===== src/rtl/uart_pkg.sv =====
// uart_pkg: shared parity encodings, FSM states and default baud divisor for the UART transmitter
package uart_pkg;
  localparam int PAR_NONE = 0;
  localparam int PAR_ODD = 1;
  localparam int PAR_EVEN = 2;
  localparam int DEFAULT_BAUD_DIV = 10417;
  typedef enum logic [2:0] {S_IDLE, S_START, S_DATA, S_PARITY, S_STOP} state_t;
endpackage


===== src/rtl/uart_fifo.sv =====
// uart_fifo: single-clock FIFO with registered full/empty flags derived from wrapped pointers
module uart_fifo #(
  parameter int WIDTH = 8,
  parameter int DEPTH = 4
) (
  input  logic             CLK,
  input  logic             RST_N,
  input  logic             i_push,
  input  logic [WIDTH-1:0] i_data,
  input  logic             i_pop,
  output logic [WIDTH-1:0] o_data,
  output logic             o_full,
  output logic             o_empty
);
  localparam int AW = $clog2(DEPTH);
  logic [WIDTH-1:0] r_mem [DEPTH];
  logic [AW:0] r_wr, r_rd, w_wr_nx, w_rd_nx;
  logic w_push, w_pop;
  assign w_push = i_push && !o_full;
  assign w_pop = i_pop && !o_empty;
  assign w_wr_nx = r_wr + (AW+1)'(w_push);
  assign w_rd_nx = r_rd + (AW+1)'(w_pop);
  assign o_data = r_mem[r_rd[AW-1:0]];
  always_ff @(posedge CLK or negedge RST_N)
    if (!RST_N) begin
      r_wr <= '0;
      r_rd <= '0;
      o_full <= 1'b0;
      o_empty <= 1'b1;
    end else begin
      r_wr <= w_wr_nx;
      r_rd <= w_rd_nx;
      o_full <= (w_wr_nx[AW] != w_rd_nx[AW]) && (w_wr_nx[AW-1:0] == w_rd_nx[AW-1:0]);
      o_empty <= w_wr_nx == w_rd_nx;
    end
  always_ff @(posedge CLK)
    if (w_push) r_mem[r_wr[AW-1:0]] <= i_data;
endmodule


===== src/rtl/uart_tx_frame.sv =====
// uart_tx_frame: FIFO-buffered UART transmitter with selectable width, parity and stop bits
module uart_tx_frame
  import uart_pkg::*;
#(
  parameter int DATA_BITS = 8,
  parameter int PARITY = PAR_NONE,
  parameter int STOP_BITS = 1,
  parameter int BAUD_DIV = DEFAULT_BAUD_DIV,
  parameter int FIFO_DEPTH = 4
) (
  input  logic                 CLK,
  input  logic                 RST_N,
  input  logic                 send,
  input  logic [DATA_BITS-1:0] send_data,
  output logic                 ready,
  output logic                 busy,
  output logic                 UART_TX
);
  localparam int TW = $clog2(BAUD_DIV);
  localparam int IW = $clog2(DATA_BITS + 1);
  localparam logic [TW-1:0] T_LAST = TW'(BAUD_DIV - 1);
  localparam logic [IW-1:0] I_LAST = IW'(DATA_BITS - 1);
  localparam logic S_LAST = 1'(STOP_BITS - 1);
  state_t r_state, w_state_nx;
  logic [TW-1:0] r_timer, w_timer_nx;
  logic [IW-1:0] r_bit_idx, w_bit_idx_nx;
  logic [DATA_BITS-1:0] r_shift, w_shift_nx, w_fifo_dout;
  logic r_stop_cnt, w_stop_cnt_nx, r_parity, w_parity_nx, r_tx, w_tx_nx, r_busy;
  logic w_pop, w_empty, w_full, w_bit_end;
  uart_fifo #(.WIDTH(DATA_BITS), .DEPTH(FIFO_DEPTH)) u_fifo (
    .CLK(CLK),
    .RST_N(RST_N),
    .i_push(send),
    .i_data(send_data),
    .i_pop(w_pop),
    .o_data(w_fifo_dout),
    .o_full(w_full),
    .o_empty(w_empty)
  );
  assign w_bit_end = r_timer == T_LAST;
  assign ready = !w_full;
  assign busy = r_busy;
  assign UART_TX = r_tx;
  always_comb begin
    w_state_nx = r_state;
    w_timer_nx = w_bit_end ? '0 : r_timer + 1'b1;
    w_bit_idx_nx = r_bit_idx;
    w_stop_cnt_nx = r_stop_cnt;
    w_shift_nx = r_shift;
    w_parity_nx = r_parity;
    w_pop = 1'b0;
    case (r_state)
      S_IDLE: begin
        w_timer_nx = '0;
        w_pop = !w_empty;
      end
      S_START: if (w_bit_end) w_state_nx = S_DATA;
      S_DATA: if (w_bit_end) begin
        w_shift_nx = r_shift >> 1;
        w_bit_idx_nx = r_bit_idx + 1'b1;
        if (r_bit_idx == I_LAST) w_state_nx = PARITY != PAR_NONE ? S_PARITY : S_STOP;
      end
      S_PARITY: if (w_bit_end) w_state_nx = S_STOP;
      S_STOP: if (w_bit_end) begin
        w_stop_cnt_nx = r_stop_cnt == S_LAST ? 1'b0 : 1'b1;
        if (r_stop_cnt == S_LAST) begin
          w_pop = !w_empty;
          w_state_nx = S_IDLE;
        end
      end
      default: w_state_nx = S_IDLE;
    endcase
    // a pop always launches a new frame, whether from IDLE or straight out of the last stop clock
    if (w_pop) begin
      w_state_nx = S_START;
      w_shift_nx = w_fifo_dout;
      w_parity_nx = (^w_fifo_dout) ^ (PARITY == PAR_ODD);
      w_bit_idx_nx = '0;
    end
    w_tx_nx = w_state_nx == S_START ? 1'b0 :
              w_state_nx == S_DATA ? w_shift_nx[0] :
              w_state_nx == S_PARITY ? w_parity_nx : 1'b1;
  end
  always_ff @(posedge CLK or negedge RST_N)
    if (!RST_N) begin
      r_state <= S_IDLE;
      r_timer <= '0;
      r_bit_idx <= '0;
      r_stop_cnt <= 1'b0;
      r_shift <= '0;
      r_parity <= 1'b0;
      r_tx <= 1'b1;
      r_busy <= 1'b0;
    end else begin
      r_state <= w_state_nx;
      r_timer <= w_timer_nx;
      r_bit_idx <= w_bit_idx_nx;
      r_stop_cnt <= w_stop_cnt_nx;
      r_shift <= w_shift_nx;
      r_parity <= w_parity_nx;
      r_tx <= w_tx_nx;
      r_busy <= w_state_nx != S_IDLE;
    end
endmodule


===== config.mk =====
export PLATFORM = asap7
export DESIGN_NAME = uart_tx_frame
export DESIGN_NICKNAME = d
export VERILOG_FILES = /design/src/rtl/uart_pkg.sv /design/src/rtl/uart_fifo.sv /design/src/rtl/uart_tx_frame.sv
export SDC_FILE = /design/constraint.sdc
export NUM_CORES = 1
export LEC_CHECK = 0
export ABC_AREA = 1
export BUFFER_PORTS_ARGS = -buffer_cell BUFx3_ASAP7_75t_R
export CELL_PAD_IN_SITES_DETAIL_PLACEMENT = 1
export CELL_PAD_IN_SITES_GLOBAL_PLACEMENT = 1
export CORE_MARGIN = 1
export CORE_UTILIZATION = 45
export CORNER = WC
export CTS_BUF_LIST = BUFx8_ASAP7_75t_R
export DETAILED_ROUTE_END_ITERATION = 10
export PLACE_DENSITY_LB_ADDON = 0.1
export SLEW_MARGIN = 40
export SYNTH_ARGS = -nofsm -noshare
export SYNTH_HDL_FRONTEND = slang
export SYNTH_HIERARCHICAL = 1
export SYNTH_MINIMUM_KEEP_SIZE = 0
export SYNTH_SLANG_ARGS = --single-unit

===== constraint.sdc =====
# times in ps, capacitances in fF
create_clock -name CLK -period 460 [get_ports CLK]
set_input_delay 46 -clock CLK [delete_from_list [all_inputs] [get_ports CLK]]
set_output_delay 46 -clock CLK [all_outputs]
set_load 5 [all_outputs]

==> results.py, run 1 <==
metrics = {
    "power_and_ir_drop": {
        "ir_worst_vdd_mv": 3.445,
        "switching_share_pct": 31.98,
        "switchingPower_mw": 0.1697,
        "internal-power_mw": 0.3602,
        "clock_power_share_pct": 22.5,
        "leakage_nw": 787.8,
        "power_density_nw_per_um2": 7811,
        "seqPwrFrac_pct": 41.1,
        "p_comb_share_pct": 36.4,
    },
    "cells_and_area": {
        "final_util_pct": 54.64,
        "diodes": 0,
        "syn2layout_area_growth_pct": 19.00,
        "layout.nets": 521,
        "nFillCells": 865,
        "drive_gt1_share_pct": 32.23,
    },
    "worst_setup_path": {
        "worstReg2RegEnd": "UART_TX$_DFF_PN1_",
        "r2r_cells": 11,
        "cp_slowest_cell": "DFFASRHQNx1",
        "r2r-start": "u_fifo/r_rd[0]$_DFF_PN0_",
        "cp.required_ps": 505,
        "r2r_slack_ps": -37,
        "crit_path_max_fanout": 13,
        "crit_path_end_kind": "flip-flop",
        "slowest_delay_ps": 103,
        "crit_arrival_ps": 542,
        "cp-startpoint": "u_fifo/r_rd[0]$_DFF_PN0_",
        "start_kind": "flip-flop",
        "critical_path.cell_chain": "BUFx6f -> INVx8 -> AO21x1 -> AO21x1 -> NAND2x1 -> XNOR2x2 -> XOR2x2 -> XOR2x2 -> NOR2x1 -> OAI21x1 -> NAND3x1",
        "crit_type": "flip-flop to flip-flop",
    },
    "drt": {
        "drt_iter0_drc": 50,
        "first_pass_iters": 3,
        "ant_nets": 0,
        "via_count": 3603,
        "wire_per_inst_um": 1.653,
        "avgViaCountPerCell": 6.035,
        "wirelength_um": 987,
        "drc_errors": 0,
    },
    "sta": {
        "slew_headroom_pct": 59.20,
        "fin_crit_sh_pct": 108.0,
        "setup_violations": 2,
        "maxSlewViolCount": 0,
        "final.setup_skew_ps": 6.204,
        "hold_violations": 0,
        "rsz0062_at_grt": "true",
        "fin_ws_ps": -36.91,
        "layout_min_cycle_time_ps": 496.9,
        "worst_pin_slew_ps": 130.6,
        "max_freq_mhz": 2012,
        "tns_ps": -64.39,
    },
    "global_route": {
        "grt_pass1_vias": 3582,
        "overflow": 0,
        "grt_pass1_wl_um": 1672,
        "grt_max_degree": 19,
        "track_usage_pct": 7.327,
    },
    "logic_synthesis": {
        "ys_warn_count": 33,
        "synthArstFlopShare_pct": 55.56,
        "synth_compound_area_share_pct": 17.88,
        "synth_common_cells": "NAND2x1 (69), DFFASRHQNx1 (40), INVx1 (40)",
        "synth_adder_area_share_pct": 0,
        "avgSynthCellArea_sq_um": 0.1399,
        "yosys.area.top_type_share_pct": 26.56,
        "synth_comb_area_leader": "simple AND/OR/NAND/NOR gates",
        "yosys_register_bits": 72,
        "synth_flop_cell": "DFFASRHQNx1",
        "synth_area_leaders": "DFFASRHQNx1 (27%), DFFHQNx1 (16%), NAND2x1 (11%)",
        "synth.most_common_cell": "NAND2x1",
        "synth_cell_type_count": 34,
        "synth-simple-area-share_pct": 28.45,
        "ys_seq_area_share_pct": 42.90,
        "synth_xor_area_share_pct": 4.775,
        "synth_area_leader_cell": "DFFASRHQNx1",
        "synth_cells": 408,
        "syn_area_sq_um": 57.10,
    },
    "floorplanning": {
        "num_rows": 41,
        "die_w_um": 13.26,
        "die_area_sq_um": 175.9,
        "core_area_sq_um": 124.3,
        "initial_core_util_pct": 45.92,
        "pin_count": 14,
        "die_h_um": 13.26,
    },
    "run_status": {
        "outcome": "complete, but fails checks",
        "failed_checks": "setup timing",
    },
    "worst_hold_path": {
        "min_delay_path_depth": 2,
        "min_from": "send_data[7]",
        "worstHoldPathType": "input pin to flip-flop",
        "holdPathEnd": "u_fifo/r_mem[2][7]$_DFFE_PP_",
    },
    "job": {
        "drv_cap": 0,
    },
    "placement": {
        "gp_congestion": 0.5097,
        "dp_hpwl_um": 768.8,
        "portBuffers": 13,
    },
    "clock_tree": {
        "cts-root-buf": "BUFx8",
        "clkTransAtPathRegs_ps": 27,
        "cts_max_level": 3,
        "clock_path_buffers": 2,
        "clk_latency_ps": 78,
        "clock-sinks": 72,
        "cts_tree": "done",
        "cts_buffers": 9,
    },
}
==> critical path: cells and delay by family, from the launching register on <==
family	cells	cell delay, ps
buffers and inverters	2	58
AOI/OAI and AO/OA	3	91
DFF	1	103
xor gates and xnor gates	3	147
and+or+nand+nor	3	63
==> worst max-delay path by stage <==
| stage | to | depth (start not counted) |
|---|---|---|
| 2_1_floorplan | u_fifo/o_empty$_DFF_PN1_ | 11 |
| 3_3_place_gp | UART_TX$_DFF_PN1_ | 10 |
| 3_5_place_dp | UART_TX$_DFF_PN1_ | 10 |
| 4_1_cts | UART_TX$_DFF_PN1_ | 10 |
| 5_1_grt | UART_TX$_DFF_PN1_ | 11 |
| 6_report | UART_TX$_DFF_PN1_ | 11 |
==> state kept, by name (all words and copies together), names as in the netlist, 3 cells and up <==
signal,cells
r_bit_idx,4
r_shift,8
u_fifo/r_rd,3
u_fifo/r_mem,32
r_state,3
r_timer,14
u_fifo/r_wr,3
==> cell families (layout without fill, tap and decap cells) <==
logic type	after synthesis	count (layout)
AO/OA/AOI/OAI	99	99
XOR/XNOR	17	17
buffers and inverters	57	126
AND/OR/NAND/NOR	161	161
other	2	40
flip-flops	72	72
==> cell type report <==
cell class | count | area (sq um) | share of cell area (%)
Multi-Input combinational cell | 277 | 29.23 | 43.03
Sequential cell | 72 | 24.49 | 36.05
Timing Repair Buffer | 65 | 5.482 | 8.069
Tap cell | 82 | 2.391 | 3.519
Inverter | 45 | 2.143 | 3.155
Tie cell | 40 | 1.750 | 2.575
Clock buffer | 9 | 1.575 | 2.318
Clock inverter | 7 | 0.8748 | 1.288
==> repair_timing <==
| action | in CTS | in global routing |
|---|---|---|
| setup buffers | 1 | 2 |
| gates resized for setup | 1 | 2 |
| setup endpoints to repair | 2 | 10 |
| pin swaps | 0 | 4 |
| cloned | 0 | 2 |
| hold buffers | 2 | 0 |
| endpoints found under the hold margin | 6 | 0 |
==> power groups by stage <==
stage,Clock (mW),Sequential [mW],Combinational (mW)
2_1_floorplan,0,0.217,0.169
3_5_place_dp,0,0.222,0.192
6_report,0.119,0.218,0.193
5_1_grt,0.126,0.221,0.204
3_3_place_gp,0,0.223,0.187
4_1_cts,0.122,0.219,0.193
==> cells in the final DEF, fill, tap and decap left out, drive strengths merged <==
master | Yosys | layout
AO22 | 1 | 1
OR3 | 11 | 11
NAND3 | 12 | 12
NOR3 | 1 | 1
AOI21 | 5 | 5
AO21 | 39 | 39
OR2 | 3 | 3
CKINVDC | 0 | 1
AOI22 | 5 | 5
OAI22 | 1 | 1
XOR2 | 16 | 16
OAI21 | 14 | 14
TIEHI | 2 | 40
AND2 | 7 | 7
DFFASRHQN | 40 | 40
NAND2 | 78 | 78
DFFHQN | 32 | 32
AOI221 | 1 | 1
BUF | 12 | 74
OA21 | 33 | 33
INV | 45 | 51
XNOR2 | 1 | 1
NOR2 | 33 | 33
AND3 | 16 | 16
==> routing by layer <==
metal  GRT usage [%]  wire length (um)
M2             17.12               429
M3             14.53               494
M4             1.619                39
M5             2.704                24
M6                 0                 0
M7                 0                 0
==> metrics by stage <==
step	hold WS (ps)	setup WS [ps]	power, mW	area (sq um)	cells
4_1_cts	4.640	-36.78	0.5336	67.62	593
3_5_place_dp	44.04	-36.43	0.4145	64.94	574
6_report	4.999	-36.91	0.5307	67.94	597
3_3_place_gp	82.65	-26.96	0.4104	64.30	570
5_1_grt	1.895	-53.60	0.5514	67.94	597
2_1_floorplan	3.158	-57.46	0.3866	59.08	446
Power figures use the tool's default switching activity.
==> run 2, diff against run 1 <==
--- a/config.mk
+++ b/config.mk
@@ -14,6 +14,7 @@
 export CORNER = WC
 export CTS_BUF_LIST = BUFx8_ASAP7_75t_R
 export DETAILED_ROUTE_END_ITERATION = 10
+export GPL_ROUTABILITY_DRIVEN = 0
 export PLACE_DENSITY_LB_ADDON = 0.1
 export SLEW_MARGIN = 40
 export SYNTH_ARGS = -nofsm -noshare
==> constraint.sdc (replaced) <==
# times in ps, capacitances in fF
create_clock -name CLK -period 536 [get_ports CLK]
set_input_delay 53.6 -clock CLK [delete_from_list [all_inputs] [get_ports CLK]]
set_output_delay 53.6 -clock CLK [all_outputs]
set_load 5 [all_outputs]
==> run 2 against run 1 <==
The flow now finishes without violations. Count of clock-buffer cells in the layout rose by 1. First-iteration DRC count decreased by 20%. Final cell count down 4.2%. Register-to-register slack better by 59 ps. Utilization down 1.7 points. Non-clock buffer count shrank 25. Via count decreased by 3.0%. Final area is 3.1% lower. Critical path depth stayed put. Largest power group unchanged.
==> results.py, run 2 (same netlist as run 1, synthesis figures left out) <==
metrics = {
    "power_and_ir_drop": {
        "power_density_nw_per_um2": 6809,
        "leakage_nw": 749.9,
        "ir_worst_vdd_mv": 2.694,
        "total_power_mw": 0.4484,
    },
    "drt": {
        "wire_per_inst_um": 1.708,
        "drc_errors": 0,
        "drt_iter0_drc": 40,
        "via_count": 3495,
        "ant_nets": 0,
        "avgViaCountPerCell": 6.110,
        "first_pass_iters": 3,
        "wirelength_um": 977,
    },
    "cells_and_area": {
        "largest_reg_flops": 32,
        "nFillCells": 861,
        "layout.nets": 496,
        "drive_gt1_share_pct": 28.16,
        "final_cell_mix": "NAND2x1 (69), INVx1 (41), DFFASRHQNx1 (40), TIEHIx1 (40), AO21x1 (39)",
        "final_common_cell": "NAND2x1",
        "syn2layout_area_growth_pct": 15.35,
        "diodes": 0,
    },
    "global_route": {
        "overflow": 0,
        "grt_pass1_vias": 3608,
        "track_usage_pct": 7.287,
        "grt_pass1_wl_um": 1687,
        "grt_max_degree": 19,
    },
    "sta": {
        "slew_headroom_pct": 59.27,
        "worst_pin_slew_ps": 130.3,
        "tns_ps": 0,
        "fin_crit_sh_pct": 95.83,
        "hold_violations": 0,
        "fin_ws_ps": 22.34,
        "setup_violations": 0,
        "final.setup_skew_ps": 3.910,
        "maxSlewViolCount": 0,
        "rsz0062_at_grt": "false",
        "layout_min_cycle_time_ps": 513.7,
        "max_freq_mhz": 1947,
    },
    "clock_tree": {
        "cts_max_level": 3,
        "cts-root-buf": "BUFx8",
        "cts_tree": "done",
        "clock-sinks": 72,
        "clock_path_buffers": 2,
        "clkTransAtPathRegs_ps": 24,
        "clk_latency_ps": 76,
        "cts_buffers": 9,
    },
    "worst_setup_path": {
        "crit_path_max_fanout": 12,
        "crit_path_end_kind": "flip-flop",
        "crit_type": "flip-flop to flip-flop",
        "cp.required_ps": 582,
        "crit_arrival_ps": 559,
        "start_kind": "flip-flop",
    },
    "worst_hold_path": {
        "worstHoldPathType": "input pin to flip-flop",
    },
    "floorplanning": {
        "die_area_sq_um": 175.9,
        "pin_count": 14,
        "initial_core_util_pct": 45.92,
        "core_area_sq_um": 124.3,
        "num_rows": 41,
        "die_h_um": 13.26,
        "die_w_um": 13.26,
    },
    "placement": {
        "portBuffers": 13,
        "dp_hpwl_um": 757,
        "place_ws_ps": 11.29,
    },
    "job": {
        "drv_cap": 0,
    },
    "run_status": {
        "outcome": "completed",
    },
}
==> run 2: metrics by stage <==
stage          hold slack, ps  utilization (%)  area, sq um  instances
6_report                16.02            52.97        65.86        572
3_5_place_dp            52.16            50.95        63.35        553
3_3_place_gp            81.78            50.22        62.45        546
2_1_floorplan           10.76                -        58.76        446
4_1_cts                 14.28            52.83        65.68        571
5_1_grt                 11.04            52.97        65.86        572
==> run 2: where the power goes <==
group | switching (mW) | internal [mW]
combinational | 0.0674 | 0.0929
clock | 0.0468 | 0.0529
sequential | 0.0255 | 0.162
==> run 2: per-layer routing <==
| metal | share of wire [%] | global-route usage, % | vias to the layer above | wire length [um] |
|---|---|---|---|---|
| M6 | 0 | 0 | 0 | 0 |
| M4 | 3.7 | 1.642 | 16 | 36 |
| M3 | 50 | 14.74 | 71 | 491 |
| M1 | - | - | 1428 | - |
| M7 | 0 | 0 | - | 0 |
| M5 | 2.1 | 2.517 | 0 | 21 |
| M2 | 44 | 16.83 | 1980 | 428 |
==> run 2: final cells by class <==
class	instances	area [sq um]	share of cell area, %
inverter	45	2.100	3.188
multi-input combinational	277	29.17	44.30
clock buffer	10	1.750	2.657
sequential	72	24.49	37.19
tap	82	2.391	3.631
tie	40	1.750	2.657
clock inverter	6	0.4374	0.6642
timing repair buffer	40	3.762	5.712
==> run 2: path summary, 6_finish.rpt <==
path,from,endpoint,slack [ps],cells past startpoint
max,r_timer[1]$_DFF_PN0_,u_fifo/o_empty$_DFF_PN1_,22,11
min,send_data[7],u_fifo/r_mem[1][7]$_DFFE_PP_,16,2
max reg2reg,r_timer[1]$_DFF_PN0_,u_fifo/o_empty$_DFF_PN1_,22,11
min reg2reg,r_bit_idx[3]$_DFFE_PN0P_,r_bit_idx[3]$_DFFE_PN0P_,81,1
max in group asynchronous,RST_N,UART_TX$_DFF_PN1_,469,3
min in group asynchronous,RST_N,u_fifo/o_empty$_DFF_PN1_,26,3
==> run 2: repair_timing <==
action | 4_1_cts | 5_1_grt
endpoints found under the setup margin | 0 | 2
endpoints found under the hold margin | 6 | 0
hold buffers | 2 | 0
gates resized for setup | 0 | 1
setup buffers | 0 | 1
==> run 2: worst max-delay path, stage by stage, from the launching register on <==
cell and delay [ps]:
DFFASRHQNx1 100, AND2x2 58, NAND2x2 26, NOR2x2 23, NAND2x2 37, AOI21x1 30
BUFx4f 52, NAND3x1 41, OAI21x1 24, NAND2x1 29, XOR2x2 46, NOR2x1 16
==> run 3, diff against run 2 <==
--- a/config.mk
+++ b/config.mk
@@ -15,7 +15,7 @@
 export CTS_BUF_LIST = BUFx8_ASAP7_75t_R
 export DETAILED_ROUTE_END_ITERATION = 10
 export GPL_ROUTABILITY_DRIVEN = 0
-export PLACE_DENSITY_LB_ADDON = 0.1
+export PLACE_DENSITY = 0.82
 export SLEW_MARGIN = 40
 export SYNTH_ARGS = -nofsm -noshare
 export SYNTH_HDL_FRONTEND = slang
==> run 3 against run 2 <==
Clock skew grew 1.5 ps. Utilization shrank 0.13 points. Critical path depth is the same. Largest cell class unchanged. Critical path type unchanged. Setup slack gained 4.0 ps. Die area is the same. Via count grew 1.4%.
==> results.py, run 3 (same netlist as run 1, synthesis figures left out) <==
metrics = {
    "cells_and_area": {
        "final_cell_mix": "NAND2x1 (69), DFFASRHQNx1 (40), TIEHIx1 (40), INVx1 (40), AO21x1 (39)",
        "stdcell_area_sq_um": 65.70,
        "final_common_cell": "NAND2x1",
        "register_area_sq_um": 24.49,
        "largest_reg_flops": 32,
        "final_util_pct": 52.84,
        "diodes": 0,
        "nFillCells": 842,
        "drive_gt1_share_pct": 27.33,
        "multi_input_area_sq_um": 29.17,
        "syn2layout_area_growth_pct": 15.07,
        "layout.nets": 489,
    },
    "floorplanning": {
        "die_area_sq_um": 175.9,
        "pin_count": 14,
        "die_w_um": 13.26,
        "num_rows": 41,
        "die_h_um": 13.26,
        "initial_core_util_pct": 45.92,
        "core_area_sq_um": 124.3,
    },
    "worst_setup_path": {
        "cp.required_ps": 587,
        "crit_arrival_ps": 561,
        "worstReg2RegEnd": "u_fifo/o_empty$_DFF_PN1_",
        "cp-startpoint": "r_timer[2]$_DFF_PN0_",
        "r2r-start": "r_timer[2]$_DFF_PN0_",
        "crit_type": "flip-flop to flip-flop",
        "crit_path_max_fanout": 12,
        "crit_path_end_kind": "flip-flop",
        "r2r_slack_ps": 26,
        "start_kind": "flip-flop",
        "r2r_cells": 11,
    },
    "power_and_ir_drop": {
        "power_density_nw_per_um2": 6874,
        "leakage_nw": 731.1,
        "ir_worst_vdd_mv": 3.040,
    },
    "drt": {
        "first_pass_iters": 3,
        "ant_nets": 0,
        "wire_per_inst_um": 1.699,
        "via_count": 3543,
        "drt_iter0_drc": 65,
        "dr_wl_m3_um": 474,
        "wl_m4_um": 55,
        "drc_errors": 0,
        "wirelength_um": 960,
        "avgViaCountPerCell": 6.271,
        "top_layer": "M5",
        "wl_m2_um": 415,
    },
    "job": {
        "drv_cap": 0,
    },
    "clock_tree": {
        "cts_tree": "done",
        "cts_resized": 0,
        "clock_path_buffers": 2,
        "cts_max_level": 3,
        "clkTransAtPathRegs_ps": 27,
        "clock-sinks": 72,
        "cts_buffers": 9,
        "cts-root-buf": "BUFx8",
        "clk_latency_ps": 78,
    },
    "sta": {
        "final.setup_skew_ps": 5.415,
        "layout_min_cycle_time_ps": 509.7,
        "setup_violations": 0,
        "slew_headroom_pct": 52.36,
        "tns_ps": 0,
        "rsz0062_at_grt": "false",
        "fin_ws_ps": 26.31,
        "max_freq_mhz": 1962,
        "worst_pin_slew_ps": 152.5,
        "hold_violations": 0,
        "holdWs_ps": 1.410,
        "maxSlewViolCount": 0,
        "fin_crit_sh_pct": 95.09,
    },
    "global_route": {
        "grt_max_degree": 41,
        "track_usage_pct": 7.098,
        "overflow": 0,
        "grt_pass1_vias": 3509,
        "grt_pass1_wl_um": 1630,
    },
    "worst_hold_path": {
        "worstHoldPathType": "input pin to async pin",
    },
    "placement": {
        "portBuffers": 13,
        "dp_hpwl_um": 725.7,
        "place_area_sq_um": 62.36,
        "place_ws_ps": 11.04,
    },
    "run_status": {
        "outcome": "completed",
    },
}
-- run 3: cell count changes in the layout (fill, tap and decap cells not counted), moves of 2 or more --
cell          before  now
INVx5              1    3
BUFx2             16   13
INVx3              2    0
CKINVDCx5p33       0    2
BUFx12             2    0
-- run 3: cell type report --
class                           count  area share [%]
Clock inverter                      7           2.108
Multi-Input combinational cell    277           44.41
Clock buffer                        9           2.397
Timing Repair Buffer               33           4.305
Tap cell                           82           3.640
Tie cell                           40           2.663
Inverter                           45           3.196
Sequential cell                    72           37.28
-- run 3: per-stage QoR --
| step | power (mW) | instances |
|---|---|---|
| 3_5_place_dp | 0.3497 | 545 |
| 6_report | 0.4516 | 565 |
| 5_1_grt | 0.4685 | 565 |
| 3_3_place_gp | 0.3436 | 541 |
| 4_1_cts | 0.4548 | 561 |
| 2_1_floorplan | 0.3323 | 446 |
-- run 3: how the worst max path moves through the flow --
| stage | to | slack [ps] | depth (start not counted) |
|---|---|---|---|
| finish | u_fifo/o_empty$_DFF_PN1_ | 26 | 11 |
| global route | u_fifo/o_empty$_DFF_PN1_ | 4 | 11 |
| CTS | UART_TX$_DFF_PN1_ | 10 | 10 |
| detailed placement | UART_TX$_DFF_PN1_ | 11 | 10 |
| global placement | UART_TX$_DFF_PN1_ | 18 | 10 |
| floorplan | u_fifo/o_empty$_DFF_PN1_ | 2 | 11 |
-- run 3: where the power goes --
group	leakage, nW	switching (mW)	total [mW]	internal, mW
logic	489	0.0677	0.160	0.0914
clock network	42.6	0.0539	0.106	0.0519
registers	200	0.0239	0.186	0.162
-- run 3: critical path: stages (launching register included) --
cell         delay (ps)
DFFASRHQNx1         115
NAND2x1              40
INVx1                23
AND3x2               36
NAND2x2              32
AOI21x1              26
BUFx3                54
NAND3x1              42
OAI21x1              22
NAND2x1              29
XOR2x2               47
NOR2x1               15
-- run 3: what timing repair did --
| item | CTS | global route |
|---|---|---|
| hold endpoints to repair | 0 | 0 |
| setup buffers | 0 | 4 |
| setup endpoints to repair | 0 | 2 |
| hold buffers | 0 | 0 |
-- run 3: routing by layer --
metal | vias up | GRT usage (%)
M2 | 2005 | 16.84
M1 | 1414 | -
M6 | 0 | 0
M4 | 14 | 2.024
M5 | 0 | 1.911
M3 | 110 | 14.05
M7 | - | 0
